## src/rtl/rr_arbiter_param.sv

```systemverilog
// Parameterised N-port arbiter with fixed-priority or round-robin selection,
// a held grant until ack, and an optional grant timeout.
module rr_arbiter_param #(
  parameter int unsigned NUM_PORTS = 8,
  parameter int unsigned PORT_W    = 3,
  parameter int unsigned TIMEOUT   = 16,
  parameter int unsigned CNT_W     = 8
) (
  input  logic                 clk,
  input  logic                 reset,
  input  logic [NUM_PORTS-1:0] port_req,
  input  logic                 cfg_arb_scheme,
  input  logic                 gnt_ack,
  output logic                 gnt_valid,
  output logic [PORT_W-1:0]    gnt_port,
  output logic [NUM_PORTS-1:0] gnt_onehot,
  output logic [PORT_W-1:0]    high_priority,
  output logic                 gnt_timeout
);

  localparam int unsigned     SUM_W       = PORT_W + 1;
  localparam logic [SUM_W-1:0] NUM_PORTS_S = SUM_W'(NUM_PORTS);
  localparam logic [CNT_W-1:0] TO_LAST     = CNT_W'((TIMEOUT == 0) ? 0 : TIMEOUT - 1);

  typedef enum logic {IDLE = 1'b0, GRANT = 1'b1} state_t;

  state_t                 state_q, state_d;
  logic [CNT_W-1:0]       cnt_q, cnt_d;
  logic                   valid_d, timeout_d;
  logic [PORT_W-1:0]      port_d, hp_d;
  logic [NUM_PORTS-1:0]   onehot_d;

  logic [PORT_W-1:0]      base, off, win_port, next_hp;
  logic [2*NUM_PORTS-1:0] req_dbl;
  logic [NUM_PORTS-1:0]   req_rot;
  logic [SUM_W-1:0]       sum, hp_sum;
  logic                   win_found;
  logic                   timeout_hit;

  // Rotate requests so the search start sits at bit 0, then take the lowest set bit
  always_comb begin
    base      = cfg_arb_scheme ? high_priority : '0;
    req_dbl   = {port_req, port_req};
    req_rot   = NUM_PORTS'(req_dbl >> base);
    win_found = 1'b0;
    off       = '0;
    for (int unsigned i = 0; i < NUM_PORTS; i++) begin
      if (!win_found && req_rot[i]) begin
        win_found = 1'b1;
        off       = PORT_W'(i);
      end
    end
    sum = SUM_W'(base) + SUM_W'(off);
    if (sum >= NUM_PORTS_S) sum = sum - NUM_PORTS_S;
    win_port = PORT_W'(sum);
  end

  // Round-robin pointer moves to the port after the released grantee
  always_comb begin
    hp_sum = SUM_W'(gnt_port) + SUM_W'(1);
    if (hp_sum >= NUM_PORTS_S) hp_sum = hp_sum - NUM_PORTS_S;
    next_hp = PORT_W'(hp_sum);
  end

  assign timeout_hit = (TIMEOUT != 0) && (cnt_q == TO_LAST);

  always_comb begin
    state_d   = state_q;
    cnt_d     = cnt_q;
    valid_d   = gnt_valid;
    port_d    = gnt_port;
    onehot_d  = gnt_onehot;
    hp_d      = high_priority;
    timeout_d = 1'b0;
    case (state_q)
      IDLE: begin
        valid_d  = 1'b0;
        port_d   = '0;
        onehot_d = '0;
        cnt_d    = '0;
        if (win_found) begin
          state_d  = GRANT;
          valid_d  = 1'b1;
          port_d   = win_port;
          onehot_d = NUM_PORTS'(1) << win_port;
        end
      end
      GRANT: begin
        // Ack takes precedence over a timeout landing in the same cycle
        if (gnt_ack || timeout_hit) begin
          state_d   = IDLE;
          valid_d   = 1'b0;
          port_d    = '0;
          onehot_d  = '0;
          cnt_d     = '0;
          timeout_d = !gnt_ack;
          if (cfg_arb_scheme) hp_d = next_hp;
        end else begin
          cnt_d = cnt_q + CNT_W'(1);
        end
      end
      default: state_d = IDLE;
    endcase
  end

  always_ff @(posedge clk or posedge reset) begin
    if (reset) begin
      state_q       <= IDLE;
      cnt_q         <= '0;
      gnt_valid     <= 1'b0;
      gnt_port      <= '0;
      gnt_onehot    <= '0;
      high_priority <= '0;
      gnt_timeout   <= 1'b0;
    end else begin
      state_q       <= state_d;
      cnt_q         <= cnt_d;
      gnt_valid     <= valid_d;
      gnt_port      <= port_d;
      gnt_onehot    <= onehot_d;
      high_priority <= hp_d;
      gnt_timeout   <= timeout_d;
    end
  end

endmodule
```

## config.mk

```make
export PLATFORM = asap7
export DESIGN_NAME = rr_arbiter_param
export DESIGN_NICKNAME = d
export VERILOG_FILES = /design/src/rtl/rr_arbiter_param.sv
export SDC_FILE = /design/constraint.sdc
export NUM_CORES = 1
export LEC_CHECK = 0
export ABC_AREA = 1
export BUFFER_PORTS_ARGS = -buffer_cell BUFx3_ASAP7_75t_R
export CAP_MARGIN = 20
export CELL_PAD_IN_SITES_DETAIL_PLACEMENT = 1
export CELL_PAD_IN_SITES_GLOBAL_PLACEMENT = 2
export CORE_MARGIN = 1.2
export CORE_UTILIZATION = 30
export CORNER = WC
export DETAILED_ROUTE_END_ITERATION = 8
export HOLD_SLACK_MARGIN = 3.0
export PLACE_DENSITY = 0.65
export RECOVER_POWER = 25
export SLEW_MARGIN = 10
export SYNTH_ARGS = -nofsm -noshare
export SYNTH_HDL_FRONTEND = slang
export SYNTH_SLANG_ARGS = --single-unit
```

## constraint.sdc

```tcl
# times in ps, capacitances in fF
create_clock -name clk -period 768 [get_ports clk]
set_input_delay 115.2 -clock clk [delete_from_list [all_inputs] [get_ports clk]]
set_output_delay 115.2 -clock clk [all_outputs]
set_load 10 [all_outputs]
```

# After elaboration in Yosys (flattened, before gate mapping)
# Index checks and enable logic that the tools add are counted.
# totals
out_inout_bits	16
reg_bits	25
inputBits	12
# op_classes
muxes	33
add_sub_neg	5
bitwise_logic	1
shifts	2
reduce_logical	17
magnitude_cmp	2
n_eq_ne	2
# ops
cell	n
8-bit one-hot mux with 2 select lines	2
3-bit two-way mux	10
8-bit two-way mux	3
16-bit by 3-bit right shift with 8-bit output	1
1-bit two-way mux	14
8-bit by 1-bit adder with 8-bit output, second input constant	1
8-bit by 4-bit equality test with 1-bit output, second input constant	1
4-bit greater-or-equal comparator, second input constant	2
1-bit logical NOT	8
1-bit by 3-bit << shifter with 8-bit output, first input constant	1
1-bit logical AND	7
3-bit one-hot mux with 2 select lines	1
3-bit by 1-bit subtractor with 3-bit output, second input constant	2
3-bit by 1-bit adder with 4-bit output, second input constant	1
3-bit by 3-bit adder with 4-bit output	1
1-bit one-hot mux with 2 select lines	2
3-bit AND reduction	1
2-bit two-way mux	1
2-bit by 1-bit != test with 1-bit output, second input constant	1
1-bit logical OR	1
1-bit NOT	1

# Longest topological paths before layout
# depth
ltp_word	30
ltp_mapped	17
depth_no_buf	15

# Worst setup path after synthesis
# No wires, ideal clock.
# synth_path
path_kind	input to register
from	input port cfg_arb_scheme
to	register gnt_onehot[6]
path_buffers	2
required_time_ps	753.8
cell_stages	17
setup_slack_ps	52.4
setup_time_ps	14.2
arrival_ps	701.4
path_cell_list	BUFx12f INVx8 NOR2x2 INVx8 BUFx12f AOI21x1 OAI21x1 NAND2x1 NAND2x2 NOR2x2 NAND3x1 NAND2x2 INVx1 FAx1 OA211x2 NAND2x1 OAI21x1
# synth_via
elab_chain_len	30
# synth_lines
item	line	source
start, declared	12	input logic cfg_arb_scheme,
3-bit two-way mux *	42	base = cfg_arb_scheme ? high_priority : '0;
16-bit by 3-bit right shift with 8-bit output	44	req_rot = NUM_PORTS'(req_dbl >> base);
1-bit two-way mux	48	if (!win_found && req_rot[i]) begin
1-bit logical NOT	48	
1-bit logical AND	48	
1-bit two-way mux	48	
1-bit logical NOT	48	
1-bit logical AND	48	
(+14 left out)	n/a	
1-bit logical AND	48	
3-bit two-way mux	48	
3-bit by 3-bit adder with 4-bit output	53	sum = SUM_W'(base) + SUM_W'(off);
4-bit greater-or-equal comparator / 3-bit by 1-bit subtractor with 3-bit output (equally long branches)	54	if (sum >= NUM_PORTS_S) sum = sum - NUM_PORTS_S;
3-bit two-way mux	54	
1-bit by 3-bit << shifter with 8-bit output	85	onehot_d = NUM_PORTS'(1) << win_port;
8-bit two-way mux *	81	if (win_found) begin
8-bit one-hot mux with 2 select lines *	75	case (state_q)
end signal, assigned	120	gnt_onehot <= onehot_d;
end, declared	16	output logic [NUM_PORTS-1:0] gnt_onehot,
# Mark *: on every way between the ends. The rest lies on a longest branch, timed or not.
# A chain may end at the register's enable or synchronous reset.

# Worst setup path in the final report
# layout_path
from	register high_priority[0]
to	register gnt_onehot[0]
# layout_via
elab_chain_len	30
# layout_lines
item	line	source
start, declared	17	output logic [PORT_W-1:0] high_priority,
start signal, assigned	121	high_priority <= hp_d;
3-bit two-way mux *	42	
16-bit by 3-bit right shift with 8-bit output	44	
1-bit two-way mux	48	
1-bit logical NOT	48	
1-bit logical AND	48	
1-bit two-way mux	48	
1-bit logical NOT	48	
1-bit logical AND	48	
(+14 left out)	n/a	
1-bit logical AND	48	
3-bit two-way mux	48	
3-bit by 3-bit adder with 4-bit output	53	
4-bit greater-or-equal comparator / 3-bit by 1-bit subtractor with 3-bit output (equally long branches)	54	
3-bit two-way mux	54	
1-bit by 3-bit << shifter with 8-bit output	85	
8-bit two-way mux *	81	
8-bit one-hot mux with 2 select lines *	75	
# Marked as above.

==> results.json <==
{
  "cp-start-kind": "flip-flop",
  "min_path_type": "in2reg",
  "async_flop_share": 1.00,
  "synth_cell_types": 31,
  "synth_largest_area_cell": "DFFASRHQNx1",
  "synth.ff_latch_count": 25,
  "fin_skew_ps": 3.97,
  "synthTopCellsByArea": "DFFASRHQNx1 (26%), OAI21x1 (17%), AOI21x1 (12%), NAND3x1 (8.0%), NAND2x1 (7.5%)",
  "cts_max_level": 1,
  "start_util": 0.307,
  "period_share": 0.926,
  "ctsResizeCount": 0,
  "synth_ff_type": "DFFASRHQNx1",
  "num_io_pins": 28,
  "area.growth.synth_to_final_pct": 14.8,
  "synth_top_area_share": 0.262,
  "maxSlewViolCount": 0,
  "drt-initial-drc-count": 26,
  "clkTransAtPathRegs_ps": 38,
  "slew-limit-headroom": 0.482,
  "drc": 0,
  "ant_nets": 0,
  "clk_latency_ps": 77,
  "leakage_nw": 397,
  "ys_seq_area_frac": 0.262,
  "viasPerCell": 6.01,
  "fp.dieW_um": 13.4,
  "wl_m4_um": 24,
  "powerDensity_nw_per_um2": 5680,
  "synth_area_um2": 36.2,
  "grt_pass1_vias": 2485,
  "post-route-min-period_ps": 711,
  "ir_drop_v": 0.00199,
  "dp_hpwl_um": 600,
  "port_buffers": 27,
  "m3_length_um": 386,
  "dieArea_um2": 179,
  "path_class": "reg2reg",
  "hold_buffers": 0,
  "max_freq_mhz": 1410,
  "nets": 348,
  "place_congestion": 0.513,
  "cap_viol_max_count": 0,
  "cp.arrival_ps": 761,
  "path_max_fanout": 16,
  "root_buffer": "BUFx4",
  "finalPower_uw": 236,
  "num_antenna_cells": 0,
  "timing.final.hold_violations": 0,
  "cts_tree": "built",
  "wl_m2_um": 309,
  "grt_first_pass_wirelength_um": 1240,
  "netlist_instances": 283,
  "drive_gt1_frac": 0.204,
  "postCtsSetupBuffers": 0,
  "drt-pass1-iter-count": 2,
  "routed_wl_um": 735,
  "final.setup.tns_ps": 0,
  "core-area_um2": 118,
  "outcome": "completed",
  "syn_avg_cell_area_um2": 0.128,
  "grt.total_usage": 0.0532,
  "rsz0062_at_grt": "false",
  "cts_sinks": 25,
  "rows": 40,
  "clock_path_buffers": 2,
  "detail_route.wl_per_cell_um": 1.78,
  "grt_max_degree": 26,
  "die-height_um": 13.4,
  "fillers": 725,
  "numCtsBuffers": 3,
  "yosys_warnings": 1,
  "grt_overflow": 0,
  "vias": 2488,
  "cp-end-kind": "flip-flop",
  "worst_pin_slew_ps": 166,
  "setup_viol": 0,
  "required_ps": 818
}
power breakdown:
group | total [mW] | internal [mW] | switching (mW)
combinational | 0.180 | 0.0579 | 0.121
clock | 0.0154 | 0.00653 | 0.00884
sequential | 0.0411 | 0.0346 | 0.00651
registers in the layout (all words and copies together) (netlist names):
signal	count
cnt_q	8
gnt_timeout	1
gnt_onehot	8
high_priority	3
state_q	1
gnt_port	3
gnt_valid	1
kinds of logic after synthesis:
family / after synthesis / synth area share
xor+xnor: 7 / 0.0318
compound gates: 103 / 0.324
simple gates: 91 / 0.277
fa+ha+maj: 1 / 0.00564
flops: 25 / 0.262
buf+inv: 55 / 0.0979
other cells: 1 / 0.00121
through the flow:
stage	utilization	cell area (um2)	hold slack, ps	setup slack, ps	std cells
after floorplan	-	37.2	80.3	52.4	307
after global placement	0.350	41.2	85.6	13.1	410
after detailed placement	0.350	41.2	85.4	5.34	410
after CTS	0.353	41.6	59.1	55.0	414
after global routing	0.353	41.6	57.1	25.0	414
final	0.353	41.6	61.2	56.9	414
synthesized netlist by cell type (2+ instances only):
master / instances
AND3x1: 9
AND2x2: 5
AO21x1: 7
DFFASRHQNx1: 25
BUFx2: 3
NOR2x2: 3
OAI21x1: 54
INVx8: 2
NOR2x1: 10
NAND2x1: 31
XOR2x1: 2
OR3x1: 4
NOR3x1: 2
BUFx12f: 2
NAND3x1: 18
INVx1: 40
BUFx3: 4
NAND2x2: 7
AOI21x1: 36
XOR2x2: 4
OA21x2: 5
final cells by class:
class / count / area, um2 / area share
clock buffers: 4 / 0.379 / 0.00912
flip-flops and latches: 25 / 9.48 / 0.228
repair buffers: 34 / 2.96 / 0.0712
tie cells: 25 / 1.09 / 0.0263
well taps: 80 / 2.33 / 0.0561
multi-input cells: 202 / 23.1 / 0.556
inverters: 44 / 2.19 / 0.0526
worst max-delay path, stage by stage, from the launching register on:
cell         delay (ps)
DFFASRHQNx1         118
BUFx3                72
OAI21x1              50
AOI21x1              31
OR3x1                51
NAND2x1              36
INVx2                27
NAND3x1              49
NAND2x2              31
INVx1                29
FAx1                 74
BUFx2                43
NOR2x1               18
NAND2x1              24
OAI21x1              22
path summary, 6_finish.rpt:
kind,start,end,slack (ps),cells after the start
min in group asynchronous,reset,cnt_q[7],97,3
max in group asynchronous,reset,high_priority[2],632,3
max reg2reg,high_priority[0],gnt_onehot[0],57,14
min,gnt_ack,gnt_timeout,61,3
max,high_priority[0],gnt_onehot[0],57,14
min reg2reg,gnt_valid,gnt_valid,85,1
routing by layer:
metal | vias up | share of wire | GRT usage
M3 | 51 | 0.53 | 0.114
M4 | 11 | 0.033 | 0.00640
M7 | - | 0 | 0
M1 | 1005 | - | -
M5 | 0 | 0.020 | 0.0145
M2 | 1421 | 0.42 | 0.122
M6 | 0 | 0 | 0
placed cells by master, fill, tap and decap left out, drive strengths merged:
| cell type | count |
|---|---|
| OAI21 | 54 |
| AOI21 | 36 |
| AND3 | 9 |
| NAND3 | 18 |
| XNOR2 | 1 |
| XOR2 | 6 |
| INV | 44 |
| FA | 1 |
| AND2 | 5 |
| AND4 | 1 |
| OA21 | 5 |
| TIEHI | 25 |
| NOR2 | 13 |
| DFFASRHQN | 25 |
| BUF | 38 |
| OA211 | 1 |
| OR4 | 1 |
| OR3 | 4 |
| NAND2 | 38 |
| NOR3 | 2 |
| AO21 | 7 |
No activity file was read; power rests on OpenSTA's default activity.
